File: src/rtl/mdio_pkg.sv
// Shared MDIO definitions: frame layout, field codes, completion status codes
// and the command sequencer's state encoding.
package mdio_pkg;

    localparam logic [1:0] ST_START = 2'b01;
    localparam logic [1:0] OP_WRITE = 2'b01;
    localparam logic [1:0] OP_READ  = 2'b10;
    localparam logic [1:0] TA_WRITE = 2'b10;

    localparam logic [1:0] RSP_OK      = 2'b00;
    localparam logic [1:0] RSP_TIMEOUT = 2'b01;
    localparam logic [1:0] RSP_ILLEGAL = 2'b10;

    // Field positions: [31:30]ST [29:28]OP [27:23]PHYAD [22:18]REGAD [17:16]TA [15:0]DATA
    typedef struct packed {
        logic [1:0]  st;
        logic [1:0]  op;
        logic [4:0]  phyad;
        logic [4:0]  regad;
        logic [1:0]  ta;
        logic [15:0] data;
    } mdio_frame_t;

    typedef enum logic [1:0] {
        S_IDLE  = 2'b00,
        S_CHECK = 2'b01,
        S_WAIT  = 2'b10,
        S_RESP  = 2'b11
    } seq_state_t;

    function automatic logic frame_legal(input mdio_frame_t f);
        return (f.st == ST_START) && ((f.op == OP_WRITE) || (f.op == OP_READ));
    endfunction

    function automatic logic frame_is_read(input mdio_frame_t f);
        return f.op == OP_READ;
    endfunction

endpackage

File: src/rtl/mdio_cmd_fifo.sv
// Command FIFO for the MDIO sequencer: DEPTH x WIDTH storage with wrap-bit
// pointers; head entry is presented combinationally on pop_data.
module mdio_cmd_fifo #(
    parameter int DEPTH = 4,
    parameter int WIDTH = 32
) (
    input  logic                     clk,
    input  logic                     reset,
    input  logic                     push,
    input  logic [WIDTH-1:0]         push_data,
    input  logic                     pop,
    output logic [WIDTH-1:0]         pop_data,
    output logic                     full,
    output logic                     empty,
    output logic [$clog2(DEPTH):0]   level
);

    localparam int AW = $clog2(DEPTH);

    logic [AW:0]      wr_ptr;
    logic [AW:0]      rd_ptr;
    logic [WIDTH-1:0] mem [DEPTH];

    assign full     = (wr_ptr[AW] != rd_ptr[AW]) && (wr_ptr[AW-1:0] == rd_ptr[AW-1:0]);
    assign empty    = (wr_ptr == rd_ptr);
    assign level    = wr_ptr - rd_ptr;
    assign pop_data = mem[rd_ptr[AW-1:0]];

    // NOTE: sequential state uses non-blocking assignments so every flop samples pre-edge values.
    always_ff @(posedge clk or negedge reset) begin
        if (!reset) begin
            wr_ptr <= '0;
            rd_ptr <= '0;
        end else begin
            if (push && !full)
                wr_ptr <= wr_ptr + 1'b1;
            if (pop && !empty)
                rd_ptr <= rd_ptr + 1'b1;
        end
    end

    // NOTE: storage has no reset; only the pointers decide which entries are valid.
    always_ff @(posedge clk) begin
        if (push && !full)
            mem[wr_ptr[AW-1:0]] <= push_data;
    end

endmodule

File: src/rtl/mdio_cmd_seq.sv
// Host-side MDIO command sequencer: queues frames, runs one transaction at a
// time against the mdio engine and returns a status/read-data record.
module mdio_cmd_seq
    import mdio_pkg::*;
#(
    parameter int DEPTH       = 4,
    parameter int TIMEOUT_CYC = 256
) (
    input  logic                    clk,
    input  logic                    reset,
    input  logic                    cmd_valid,
    output logic                    cmd_ready,
    input  logic [31:0]             cmd_data,
    output logic [31:0]             t_data,
    output logic                    mdio_start,
    output logic                    activado,
    input  logic                    mdio_done,
    input  logic [15:0]             mdio_rd_data,
    output logic                    rsp_valid,
    input  logic                    rsp_ready,
    output logic [1:0]              rsp_status,
    output logic                    rsp_rd,
    output logic [15:0]             rsp_data,
    output logic [$clog2(DEPTH):0]  fifo_level
);

    localparam int             TW         = $clog2(TIMEOUT_CYC);
    localparam logic [TW-1:0]  TIMER_LAST = TW'(TIMEOUT_CYC - 1);

    seq_state_t     state, state_nxt;
    logic [TW-1:0]  timer;
    logic           done_q;
    logic           resp_gap;
    logic           fifo_full, fifo_empty, pop;
    logic [31:0]    head;
    logic           done_edge;
    logic           rec_load;
    logic [1:0]     rec_status;
    logic [15:0]    rec_data;

    mdio_cmd_fifo #(.DEPTH(DEPTH), .WIDTH(32)) u_fifo (
        .clk       (clk),
        .reset     (reset),
        .push      (cmd_valid && cmd_ready),
        .push_data (cmd_data),
        .pop       (pop),
        .pop_data  (head),
        .full      (fifo_full),
        .empty     (fifo_empty),
        .level     (fifo_level)
    );

    assign cmd_ready = !fifo_full;
    assign done_edge = mdio_done && !done_q;
    assign activado  = (state != S_IDLE);
    assign rsp_valid = (state == S_RESP);

    // NOTE: every output of this block gets a default first, so no path can infer a latch.
    always_comb begin
        state_nxt  = state;
        pop        = 1'b0;
        mdio_start = 1'b0;
        rec_load   = 1'b0;
        rec_status = RSP_OK;
        rec_data   = '0;
        case (state)
            S_IDLE: begin
                // The cycle after a handshake is skipped so back-to-back starts are spaced out.
                if (!fifo_empty && !resp_gap) begin
                    pop       = 1'b1;
                    state_nxt = S_CHECK;
                end
            end
            S_CHECK: begin
                if (!frame_legal(mdio_frame_t'(t_data))) begin
                    rec_load   = 1'b1;
                    rec_status = RSP_ILLEGAL;
                    state_nxt  = S_RESP;
                end else begin
                    mdio_start = 1'b1;
                    state_nxt  = S_WAIT;
                end
            end
            S_WAIT: begin
                if (done_edge) begin
                    rec_load   = 1'b1;
                    rec_status = RSP_OK;
                    rec_data   = frame_is_read(mdio_frame_t'(t_data)) ? mdio_rd_data : 16'h0000;
                    state_nxt  = S_RESP;
                end else if (timer == TIMER_LAST) begin
                    rec_load   = 1'b1;
                    rec_status = RSP_TIMEOUT;
                    state_nxt  = S_RESP;
                end
            end
            S_RESP: begin
                if (rsp_ready)
                    state_nxt = S_IDLE;
            end
            default: state_nxt = S_IDLE;
        endcase
    end

    always_ff @(posedge clk or negedge reset) begin
        if (!reset) begin
            state      <= S_IDLE;
            t_data     <= '0;
            timer      <= '0;
            done_q     <= 1'b0;
            resp_gap   <= 1'b0;
            rsp_status <= RSP_OK;
            rsp_rd     <= 1'b0;
            rsp_data   <= '0;
        end else begin
            state    <= state_nxt;
            done_q   <= mdio_done;
            resp_gap <= (state == S_RESP) && rsp_ready;
            if (pop)
                t_data <= head;
            if (state == S_CHECK)
                timer <= '0;
            else if (state == S_WAIT)
                timer <= timer + TW'(1);
            if (rec_load) begin
                rsp_status <= rec_status;
                rsp_rd     <= frame_is_read(mdio_frame_t'(t_data));
                rsp_data   <= rec_data;
            end
        end
    end

endmodule
File: config.mk
export PLATFORM = ihp-sg13g2
export DESIGN_NAME = mdio_cmd_seq
export DESIGN_NICKNAME = d
export VERILOG_FILES = /design/src/rtl/mdio_pkg.sv /design/src/rtl/mdio_cmd_fifo.sv /design/src/rtl/mdio_cmd_seq.sv
export SDC_FILE = /design/constraint.sdc
export NUM_CORES = 1
export LEC_CHECK = 0
export ABC_CLOCK_PERIOD_IN_PS = 1400
export BUFFER_PORTS_ARGS = -buffer_cell sg13g2_buf_4
export CAP_MARGIN = 15
export CORE_UTILIZATION = 57
export DETAILED_ROUTE_END_ITERATION = 12
export GPL_TIMING_DRIVEN = 0
export PLACE_DENSITY = 0.9
export SLEW_MARGIN = 10
export SYNTH_ARGS = -nofsm -noshare
export SYNTH_HDL_FRONTEND = slang
export SYNTH_SLANG_ARGS = --single-unit
File: constraint.sdc
create_clock -name clk -period 1.4 [get_ports clk]
set_input_delay 0 -clock clk [delete_from_list [all_inputs] [get_ports clk]]
set_output_delay 0 -clock clk [all_outputs]
set_load 0.005 [all_outputs]
# Word-level counts from Yosys, hierarchy flattened
# Memory sizes are Yosys's and may differ from the RTL's. A register that Yosys moved wholly into a read port is not among the register bits.
# Index checks and enable logic that the tools add are counted.
# classes
n_addsub	4
n_eq_ne	13
n_mux	25
n_reduce_logical	18
# op_table
cell	count
16-bit two-way mux	3
8-bit two-way mux	2
1-bit two-way mux	12
2-bit two-way mux	5
8-bit by 1-bit adder with 8-bit output (second input constant)	1
8-bit equality test (second input constant)	1
1-bit logical AND	8
2-bit case mux with 4 select lines	1
3-bit by 1-bit adder with 3-bit output (second input constant)	2
2-bit by 1-bit equality test with 1-bit output (second input constant)	3
2-bit equality test (second input constant)	3
1-bit logical NOT	5
2-bit case mux with 2 select lines	1
2-bit nonzero test	2
3-bit equality test	1
3-bit != test (second input constant)	1
3-bit AND reduction	1
3-bit subtractor	1
2-bit equality test	1
2-bit logical NOT	1
2-bit by 1-bit != test with 1-bit output (second input constant)	1
2-bit != test (second input constant)	1
1-bit case mux with 2 select lines	1
1-bit logical OR	1
1-bit != test	1
# word_totals
ff_bits	37
ram_bits	128
input_bits	53
word_cells	70
n_memories	1
# mem_list
name	depth	width	read_ports	rd_ports_with_merged_regs	wr	line_no	source
u_fifo.mem	4	32	1	1	1	mdio_cmd_fifo.sv:22	logic [WIDTH-1:0] mem [DEPTH];

# Longest topological paths before layout
# Gate-level depths: netlist (run 1).
# depth
ltp_word	7
depth_mapped	7
ltp_nobuf	4

# Hierarchy
# Synthesis (run 1) repeated with hierarchy kept, for this count alone.
# unflattened
cells_unflattened	589
area_unflattened_um2	15752.6
# by_module_without_submodules
module	n_inst	cells_each	area_each_um2	seq_area_each_um2
mdio_cmd_fifo	1	359	10821.1	6564.5
mdio_cmd_seq	1	230	4931.5	3086.3

# Least setup slack after synthesis (run 1)
# No wires, ideal clock.
# synth_path
path_type	register to register
from	reg u_fifo.rd_ptr[0]
to	mem u_fifo.mem[0][10]
t_arrival_ns	1.190
required_ns	1.278
path_slack_ns	0.088
stages_incl_launch_ff	7
synth_period_minus_slack_ns	1.312
path_cell_list	dfrbpq_1 -> buf_16 -> xor2_1 -> nor4_2 -> nor4_2 -> buf_8 -> mux2_1
# synth_via
elab_chain_len	7
# synth_lines
element	line_no	source
start, declared	mdio_cmd_fifo.sv:21	logic [AW:0] rd_ptr;
start signal, assigned	mdio_cmd_fifo.sv:38	rd_ptr <= rd_ptr + 1'b1;
2-bit equality test *	mdio_cmd_fifo.sv:24	assign full = (wr_ptr[AW] != rd_ptr[AW]) && (wr_ptr[AW-1:0] == rd_ptr[AW-1:0]);
1-bit logical AND *	mdio_cmd_fifo.sv:24	
1-bit logical NOT *	mdio_cmd_fifo.sv:44, mdio_cmd_seq.sv:53	
1-bit logical AND	mdio_cmd_seq.sv:44	.push (cmd_valid && cmd_ready),
1-bit logical AND *	mdio_cmd_fifo.sv:44	if (push && !full)
1-bit two-way mux *	mdio_cmd_fifo.sv:44	
1-bit two-way mux (implied by the code) *	mdio_cmd_fifo.sv:45	mem[wr_ptr[AW-1:0]] <= push_data;
end, declared	mdio_cmd_fifo.sv:22	
# Every way passes the cells marked *; elsewhere a longest branch is shown, timed or not.

# Worst setup path after layout (run 1)
# layout_path
from	reg u_fifo.rd_ptr[0]
to	mem u_fifo.mem[0][7]
# The elaborated chain is that of the path after synthesis.

==> impl_metrics.yaml, run 1 <==
floorplanning:
  initial_core_util: 0.583
  num_rows: 43
  core-area_sq_um: 26900
  n_tap_cell: 0
  die_x_um: 201
  dieArea_sq_um: 40400
  ios: 111
  die_h_um: 201
sta:
  tns_ns: 0
  finalCriticalPeriod_ns: 1.37
  finalSetupViolations: 0
  clock_skew_ns: 0.00512
  drv_fanout: 1
  worstMarginPinSlew_ns: 0.305
  fin_ws_ns: 0.0304
  clock.fmax_ghz: 0.730
  finalCritPeriodShare: 0.978
  fin_worst_hold_slack_ns: 0.0478
  maxSlewHeadroom: 0.878
  rsz0062_at_grt: "true"
  slew_viol_final: 0
  hold_viol: 0
final_layout:
  seqCellArea_sq_um: 9660
  diodes: 0
  utilization: 0.818
  n_fill_cell: 822
  drive_above_1_share: 0.238
  nets: 1049
  area_growth_pct: 40.4
  stdcell_count: 999
  multiInputGateArea_sq_um: 5410
clocking:
  root_buffer: "buf_8"
  tritoncts: "built"
  htreeDepth: 5
  clk_latency_ns: 0.37
  clock-sinks: 197
  cts_buffers: 49
  clkTransAtPathRegs_ns: 0.03
  clock_path_buffers: 3
route:
  drc: 0
  totalWireLength_um: 31600
  dr.pass1.iters: 4
  drt-initial-drc-count: 363
  avgViaCountPerCell: 5.86
  vias: 5855
  routedWlPerCell_um: 31.6
  antenna_left: 0
placed_design:
  hpwlAfterDp_um: 21500
  pre_cts_ws_ns: -0.812
  place_congestion: 0.479
  portBuffers: 110
  dp.cells: 852
pwr:
  leakage_nw: 552
  ir_drop_uv: 22800
  power.density_nw_per_um2: 1170
worst_setup_path:
  cp_slowest_stage_delay_ns: 0.21
  cp.required_ns: 1.65
  rr_endpoint: "u_fifo.mem[0][7]"
  critPathBufInv: 5
  start_kind: "register"
  rrSetupSlack_ns: 0.03
  critical-path-slowest-cell: "dfrbpq_2"
  arrival_ns: 1.62
  crit_chain: "buf_16 -> xor2_1 -> nor4_2 -> buf_8 -> nor4_2 -> buf_2 -> buf_8 -> buf_16 -> mux2_1"
  path_max_fanout: 8
  endpoint_kind: "register"
  crit_family: "buffers and inverters"
  r2r_start: "u_fifo.rd_ptr[0]"
  r2r_cells: 9
  worst-setup-path-type: "reg -> reg"
synth:
  synth_top_area_frac: 0.615
  ys_warn_count: 1
  yosysSeqAreaShare: 0.615
  synth_area_leaders: "dfrbpq_1 62%, mux2_1 19%, mux4_1 7.8%"
  synth_ff_type: "dfrbpq_1"
  synth_area_sq_um: 15700
  yosysUniqueCellTypes: 28
  yosysMostFrequentCell: "dfrbpq_1"
  synth_area_leader_cell: "dfrbpq_1"
  syn_avg_cell_area_sq_um: 27.3
  syn_inst: 575
  netlist_top_cells_count: "197 x dfrbpq_1, 162 x mux2_1, 32 x mux4_1"
  ys_seq_elements: 197
global_route:
  grt_overflow_total: 0
  grt_usage: 0.105
  grt_max_degree: 17
  antenna_found_initial: 0
  grt_pass1_vias: 6313
  grt_pass1_wl_um: 47800
hold_path:
  min_path_type: "in -> async"
job:
  maxCapViolations: 0
status:
  violations: "max-fanout violations"
  outcome: "finished with violations"
## worst max path at each step
stage / start / endpoint / slack, ns / cells after the start
after floorplan: u_fifo.rd_ptr[0] / u_fifo.mem[0][10] / 0.09 / 6
after global placement: u_fifo.rd_ptr[0] / u_fifo.mem[0][30] / -0.13 / 6
after detailed placement: u_fifo.rd_ptr[0] / u_fifo.mem[2][15] / -0.81 / 8
after CTS: u_fifo.rd_ptr[0] / fifo_level[0] / -0.05 / 12
after global routing: u_fifo.rd_ptr[0] / u_fifo.mem[0][17] / -0.08 / 9
final: u_fifo.rd_ptr[0] / u_fifo.mem[0][7] / 0.03 / 9
## per-stage QoR
| stage | power, mW | area (sq um) |
|---|---|---|
| floorplan | 16.7 | 16600 |
| global placement | 18.7 | 18200 |
| detailed placement | 19.2 | 18500 |
| CTS | 25.3 | 21600 |
| global route | 26.7 | 22000 |
| finish | 25.7 | 22000 |
## flip-flops by register name (all words and copies together), names as in the netlist, 2 cells and up
name / flops
rsp_status: 2
u_fifo.wr_ptr: 3
t_data: 32
state: 2
u_fifo.rd_ptr: 3
timer: 8
u_fifo.mem: 128
rsp_data: 16
## area by class of cell
cell class	count	area share
flip-flops and latches	197	0.439
multi-input cells	316	0.245
repair buffers	246	0.170
clock buffers	49	0.0683
tie cells	128	0.0422
plain buffers	32	0.0279
inverters	26	0.00643
clock inverters	5	0.00124
## logic make-up after synthesis
logic type      count (synthesis)  synth area share
xor+xnor                       12            0.0111
other cells                     1          0.000463
flops                         197             0.615
simple gates                   76            0.0450
compound gates                 34            0.0199
buf+inv                        61            0.0430
mux                           194             0.265
## metal layers
layer	part of all wire	up-vias	GRT usage	wire (um)
Metal3	0.39	105	0.148	12500
Metal2	0.59	2772	0.285	18500
Metal1	-	2978	-	-
Metal5	0	-	0	0
Metal4	0.019	0	0.00122	611
## report_power, final
| part | internal (mW) | total [mW] | switching [mW] |
|---|---|---|---|
| clock network | 3.40 | 5.12 | 1.71 |
| registers | 11.3 | 12.4 | 1.07 |
| logic | 5.41 | 8.23 | 2.82 |
| total | 20.1 | 25.7 | 5.60 |
## cells in the final DEF, fill, tap and decap left out, types with 31 or more instances in the layout
master / count
buf_16: 31
buf_4: 116
mux4_1: 32
tiehi: 128
dlygate4sd3_1: 51
inv_1: 31
mux2_1: 162
buf_8: 60
dfrbpq_1: 193
buf_1: 56
## what timing repair did
action	in CTS	in global routing
pin swaps	6	10
setup buffers	30	20
hold endpoints to repair	151	0
hold buffers	51	0
resized for setup	83	30
endpoints found under the setup margin	181	156
Power figures use the tool's default switching activity.
==> inputs of run 2 (changes only) <==
--- a/config.mk
+++ b/config.mk
@@ -12,6 +12,7 @@
 export DETAILED_ROUTE_END_ITERATION = 12
 export GPL_TIMING_DRIVEN = 0
 export PLACE_DENSITY = 0.9
+export SETUP_SLACK_MARGIN = 0.1
 export SLEW_MARGIN = 10
 export SYNTH_ARGS = -nofsm -noshare
 export SYNTH_HDL_FRONTEND = slang
==> impl_metrics.yaml, run 2 (synthesis results as in run 1) <==
clocking:
  clock_path_buffers: 3
  clk_latency_ns: 0.37
  root_buffer: "buf_8"
  cts_buffers: 49
  clkTransAtPathRegs_ns: 0.03
  tritoncts: "built"
  clock-sinks: 197
  htreeDepth: 5
sta:
  rsz0062_at_grt: "true"
  finalCriticalPeriod_ns: 1.51
  clock.fmax_ghz: 0.660
  maxSlewHeadroom: 0.868
  drv_fanout: 1
  fin_worst_hold_slack_ns: 0.0233
  fin_ws_ns: -0.115
  hold_viol: 0
  slew_viol_final: 0
  finalSetupViolations: 149
  clock_skew_ns: 0.00579
  worstMarginPinSlew_ns: 0.332
  finalCritPeriodShare: 1.08
final_layout:
  n_fill_cell: 674
  area_growth_pct: 47.8
  diodes: 0
  final_common_cell: "dfrbpq_1"
  seqCellArea_sq_um: 9660
  largest_reg_flops: 128
  multiInputGateArea_sq_um: 5390
  mostFrequentLayoutCells: "193 x dfrbpq_1, 162 x mux2_1, 128 x tiehi, 110 x buf_4, 73 x buf_8"
  drive_above_1_share: 0.264
  nets: 1072
  stdcell_count: 1023
floorplanning:
  die_x_um: 201
  n_tap_cell: 0
  core-area_sq_um: 26900
  initial_core_util: 0.583
  ios: 111
  num_rows: 43
  die_h_um: 201
  dieArea_sq_um: 40400
worst_setup_path:
  endpoint_kind: "register"
  path_max_fanout: 3
  start_kind: "register"
  crit_chain: "buf_16 -> buf_16 -> xor2_1 -> buf_1 -> buf_2 -> nand3b_1 -> buf_1 -> buf_1 -> buf_1 -> buf_2 -> nand4_1 -> xnor2_1"
  cp.required_ns: 1.65
  critPathMostFrequentCell: "buf_1"
  crit_family: "buffers and inverters"
  critical-path-slowest-cell: "dfrbpq_2"
  worst-setup-path-type: "reg -> reg"
  cp_slowest_stage_delay_ns: 0.20
  critPathBufInv: 8
  arrival_ns: 1.77
placed_design:
  hpwlAfterDp_um: 21700
  dp.cells: 852
  place_congestion: 0.480
  pre_cts_ws_ns: -0.809
  portBuffers: 110
route:
  drt-initial-drc-count: 431
  routedWlPerCell_um: 37.1
  totalWireLength_um: 38000
  vias: 6429
  avgViaCountPerCell: 6.28
  drc: 0
  antenna_left: 0
  dr.pass1.iters: 5
status:
  violations: "max-fanout violations, negative setup slack"
  outcome: "finished with violations"
global_route:
  grt_pass1_vias: 6468
  antenna_found_initial: 0
  grt_usage: 0.114
  grt_overflow_total: 0
  grt_pass1_wl_um: 50800
  grt_max_degree: 17
pwr:
  power.density_nw_per_um2: 1190
  ir_drop_uv: 21600
  leakage_nw: 529
hold_path:
  min_path_type: "in -> async"
job:
  maxCapViolations: 0
run 2: final timing paths:
| kind | startpoint | to | slack [ns] | cells after the start |
|---|---|---|---|---|
| max | u_fifo.rd_ptr[0] | u_fifo.rd_ptr[2] | -0.11 | 12 |
| min | reset | t_data[15] | 0.02 | 2 |
| max reg2reg | u_fifo.rd_ptr[0] | u_fifo.rd_ptr[2] | -0.11 | 12 |
| min reg2reg | u_fifo.rd_ptr[2] | u_fifo.rd_ptr[2] | 0.29 | 1 |
| max in group asynchronous | reset | rsp_data[6] | 0.59 | 5 |
| min in group clk | mdio_done | done_q | 0.11 | 2 |
run 2: through the flow:
step	power, mW	util	setup TNS [ns]	instance area [sq um]
6_report	27.5	0.861	-5.81	23200
5_1_grt	28.4	0.861	-13.44	23200
4_1_cts	25.9	0.830	-0.671	22300
3_5_place_dp	19.2	0.687	-96.83	18500
3_3_place_gp	18.7	0.676	-4.75	18200
2_1_floorplan	16.7	-	0	16600
run 2: what timing repair did:
| action | in CTS | in global routing |
|---|---|---|
| setup buffers | 42 | 22 |
| pin swaps | 10 | 5 |
| gates resized for setup | 125 | 66 |
| hold buffers | 52 | 0 |
| endpoints found under the setup margin | 183 | 179 |
| endpoints found under the hold margin | 151 | 0 |
run 2: area by class of cell:
class,count,area share
sequential,197,0.417
timing repair buffer,266,0.195
buffer,35,0.0432
tie,128,0.0401
clock inverter,5,0.00117
multi-input combinational,316,0.233
inverter,26,0.00618
clock buffer,50,0.0652
run 2: where the power goes:
part	internal, mW	switching, mW
logic	6.43	3.34
registers	11.3	1.20
clock network	3.41	1.78
total	21.2	6.32
run 2: per-layer routing:
metal   up-vias  wire length (um)  track usage
Metal1     3029                 -            -
Metal2     3145             21900        0.310
Metal3      253             13900        0.155
Metal4        2              2170      0.00763
Metal5        -                 7            0
==> inputs of run 3 (changes only) <==
--- a/config.mk
+++ b/config.mk
@@ -8,9 +8,9 @@
 export ABC_CLOCK_PERIOD_IN_PS = 1400
 export BUFFER_PORTS_ARGS = -buffer_cell sg13g2_buf_4
 export CAP_MARGIN = 15
+export CORE_ASPECT_RATIO = 0.75
 export CORE_UTILIZATION = 57
 export DETAILED_ROUTE_END_ITERATION = 12
-export GPL_TIMING_DRIVEN = 0
 export PLACE_DENSITY = 0.9
 export SETUP_SLACK_MARGIN = 0.1
 export SLEW_MARGIN = 10
==> impl_metrics.yaml, run 3 (synthesis results as in run 1) <==
status:
  outcome: "finished with violations"
  violations: "max-fanout violations"
pwr:
  p_sw_mw: 5.53
  p_comb_frac: 0.294
  clockPowerShare: 0.207
  switching_share: 0.222
  leakage_nw: 570
  power.density_nw_per_um2: 1170
  seq_power_share: 0.499
  power.total_mw: 25.0
  ir_drop_uv: 20900
  p_int_mw: 19.4
floorplanning:
  die_h_um: 179
  initial_core_util: 0.587
  core-area_sq_um: 26700
  die_x_um: 227
  num_rows: 37
  dieArea_sq_um: 40500
  n_tap_cell: 0
  ios: 111
sta:
  tns_ns: 0
  finalCriticalPeriod_ns: 1.38
  clock_skew_ns: 0.0260
  hold_viol: 0
  worstMarginPinSlew_ns: 0.465
  finalCritPeriodShare: 0.982
  maxSlewHeadroom: 0.815
  fin_ws_ns: 0.0248
  slew_viol_final: 0
  clock.fmax_ghz: 0.727
  finalSetupViolations: 0
  drv_fanout: 1
  rsz0062_at_grt: "true"
  fin_worst_hold_slack_ns: 0.0881
route:
  wl_metal4_um: 886
  highest_layer: "Metal4"
  avgViaCountPerCell: 6.02
  wl_metal2_um: 17700
  metal3_length_um: 13300
  totalWireLength_um: 31900
  vias: 5856
  drc: 0
  routedWlPerCell_um: 32.8
  dr.pass1.iters: 4
  drt-initial-drc-count: 262
  antenna_left: 0
clocking:
  root_buffer: "buf_8"
  clock_path_buffers: 3
  clk_latency_ns: 0.39
  htreeDepth: 5
  cts_buffers: 49
  tritoncts: "built"
  clkTransAtPathRegs_ns: 0.03
  clock-sinks: 197
final_layout:
  largest_reg_flops: 128
  nets: 1021
  stdcell_area_sq_um: 21300
  area_growth_pct: 35.7
  diodes: 0
  seqCellArea_sq_um: 9660
  n_fill_cell: 828
  stdcell_count: 972
  utilization: 0.796
  drive_above_1_share: 0.222
  mostFrequentLayoutCells: "192 x dfrbpq_1, 162 x mux2_1, 128 x tiehi, 115 x buf_4, 52 x dlygate4sd3_1"
  multiInputGateArea_sq_um: 5380
  final_common_cell: "dfrbpq_1"
placed_design:
  dp.cells: 843
  dpl-instance-area_sq_um: 18400
  portBuffers: 110
  pre_cts_ws_ns: 0.0638
  hpwlAfterDp_um: 20800
  place_congestion: 0.492
hold_path:
  min_path_type: "in -> reg"
worst_setup_path:
  endpoint_kind: "register"
  cp.required_ns: 1.65
  arrival_ns: 1.63
  rrSetupSlack_ns: 0.02
  worst-setup-path-type: "reg -> reg"
  path_max_fanout: 5
  start_kind: "register"
  cp_slowest_stage_delay_ns: 0.21
  critical-path-slowest-cell: "nor4_2"
  crit_chain: "xor2_1 -> nor4_2 -> buf_2 -> nor4_2 -> buf_8 -> buf_2 -> mux2_1"
  crit_family: "buffers and inverters"
  critPathBufInv: 3
global_route:
  grt_pass1_wl_um: 45000
  antenna_found_initial: 0
  grt_pass1_vias: 6165
  grt_usage: 0.0979
  grt_overflow_total: 0
  grt_max_degree: 17
job:
  maxCapViolations: 0
[run 3: changes by cell type in the layout (fill, tap and decap cells not counted), sizes merged]
cell | previous run | this run
buf | 299 | 248
[run 3: timing repair]
action                                  4_1_cts  5_1_grt
pin swaps                                     3        5
resized for setup                            11       32
setup buffers                                 2       20
hold endpoints to repair                    159        4
hold buffers                                 51        1
endpoints found under the setup margin       85      151
[run 3: path summary, 6_finish.rpt]
check / start / endpoint / cells after the start
worst max-delay path: u_fifo.wr_ptr[0] / u_fifo.mem[0][9] / 7
worst min-delay path: mdio_done / done_q / 2
worst max register to register: u_fifo.wr_ptr[0] / u_fifo.mem[0][9] / 7
worst min register to register: u_fifo.wr_ptr[2] / u_fifo.wr_ptr[2] / 1
max in group asynchronous: reset / t_data[17] / 4
min in group asynchronous: reset / state[0] / 3
[run 3: per-layer routing]
layer	track usage	vias up
Metal1	-	2910
Metal2	0.248	2828
Metal3	0.153	118
Metal4	0.00111	0
Metal5	0	-
[run 3: final cells by class]
type,instances,area share
flip-flops and latches,197,0.454
repair buffers,250,0.171
multi-input cells,316,0.253
inverters,26,0.00665
tie cells,128,0.0437
clock inverters,5,0.00128
clock buffers,50,0.0710
[run 3: power groups by stage]
stage	clock, mW	combinational, mW	sequential, mW
finish	5.16	7.35	12.5
CTS	5.14	6.84	12.4
global placement	0	6.39	12.3
global route	5.41	7.80	12.6
detailed placement	0	6.57	12.5
floorplan	0	4.72	12.0
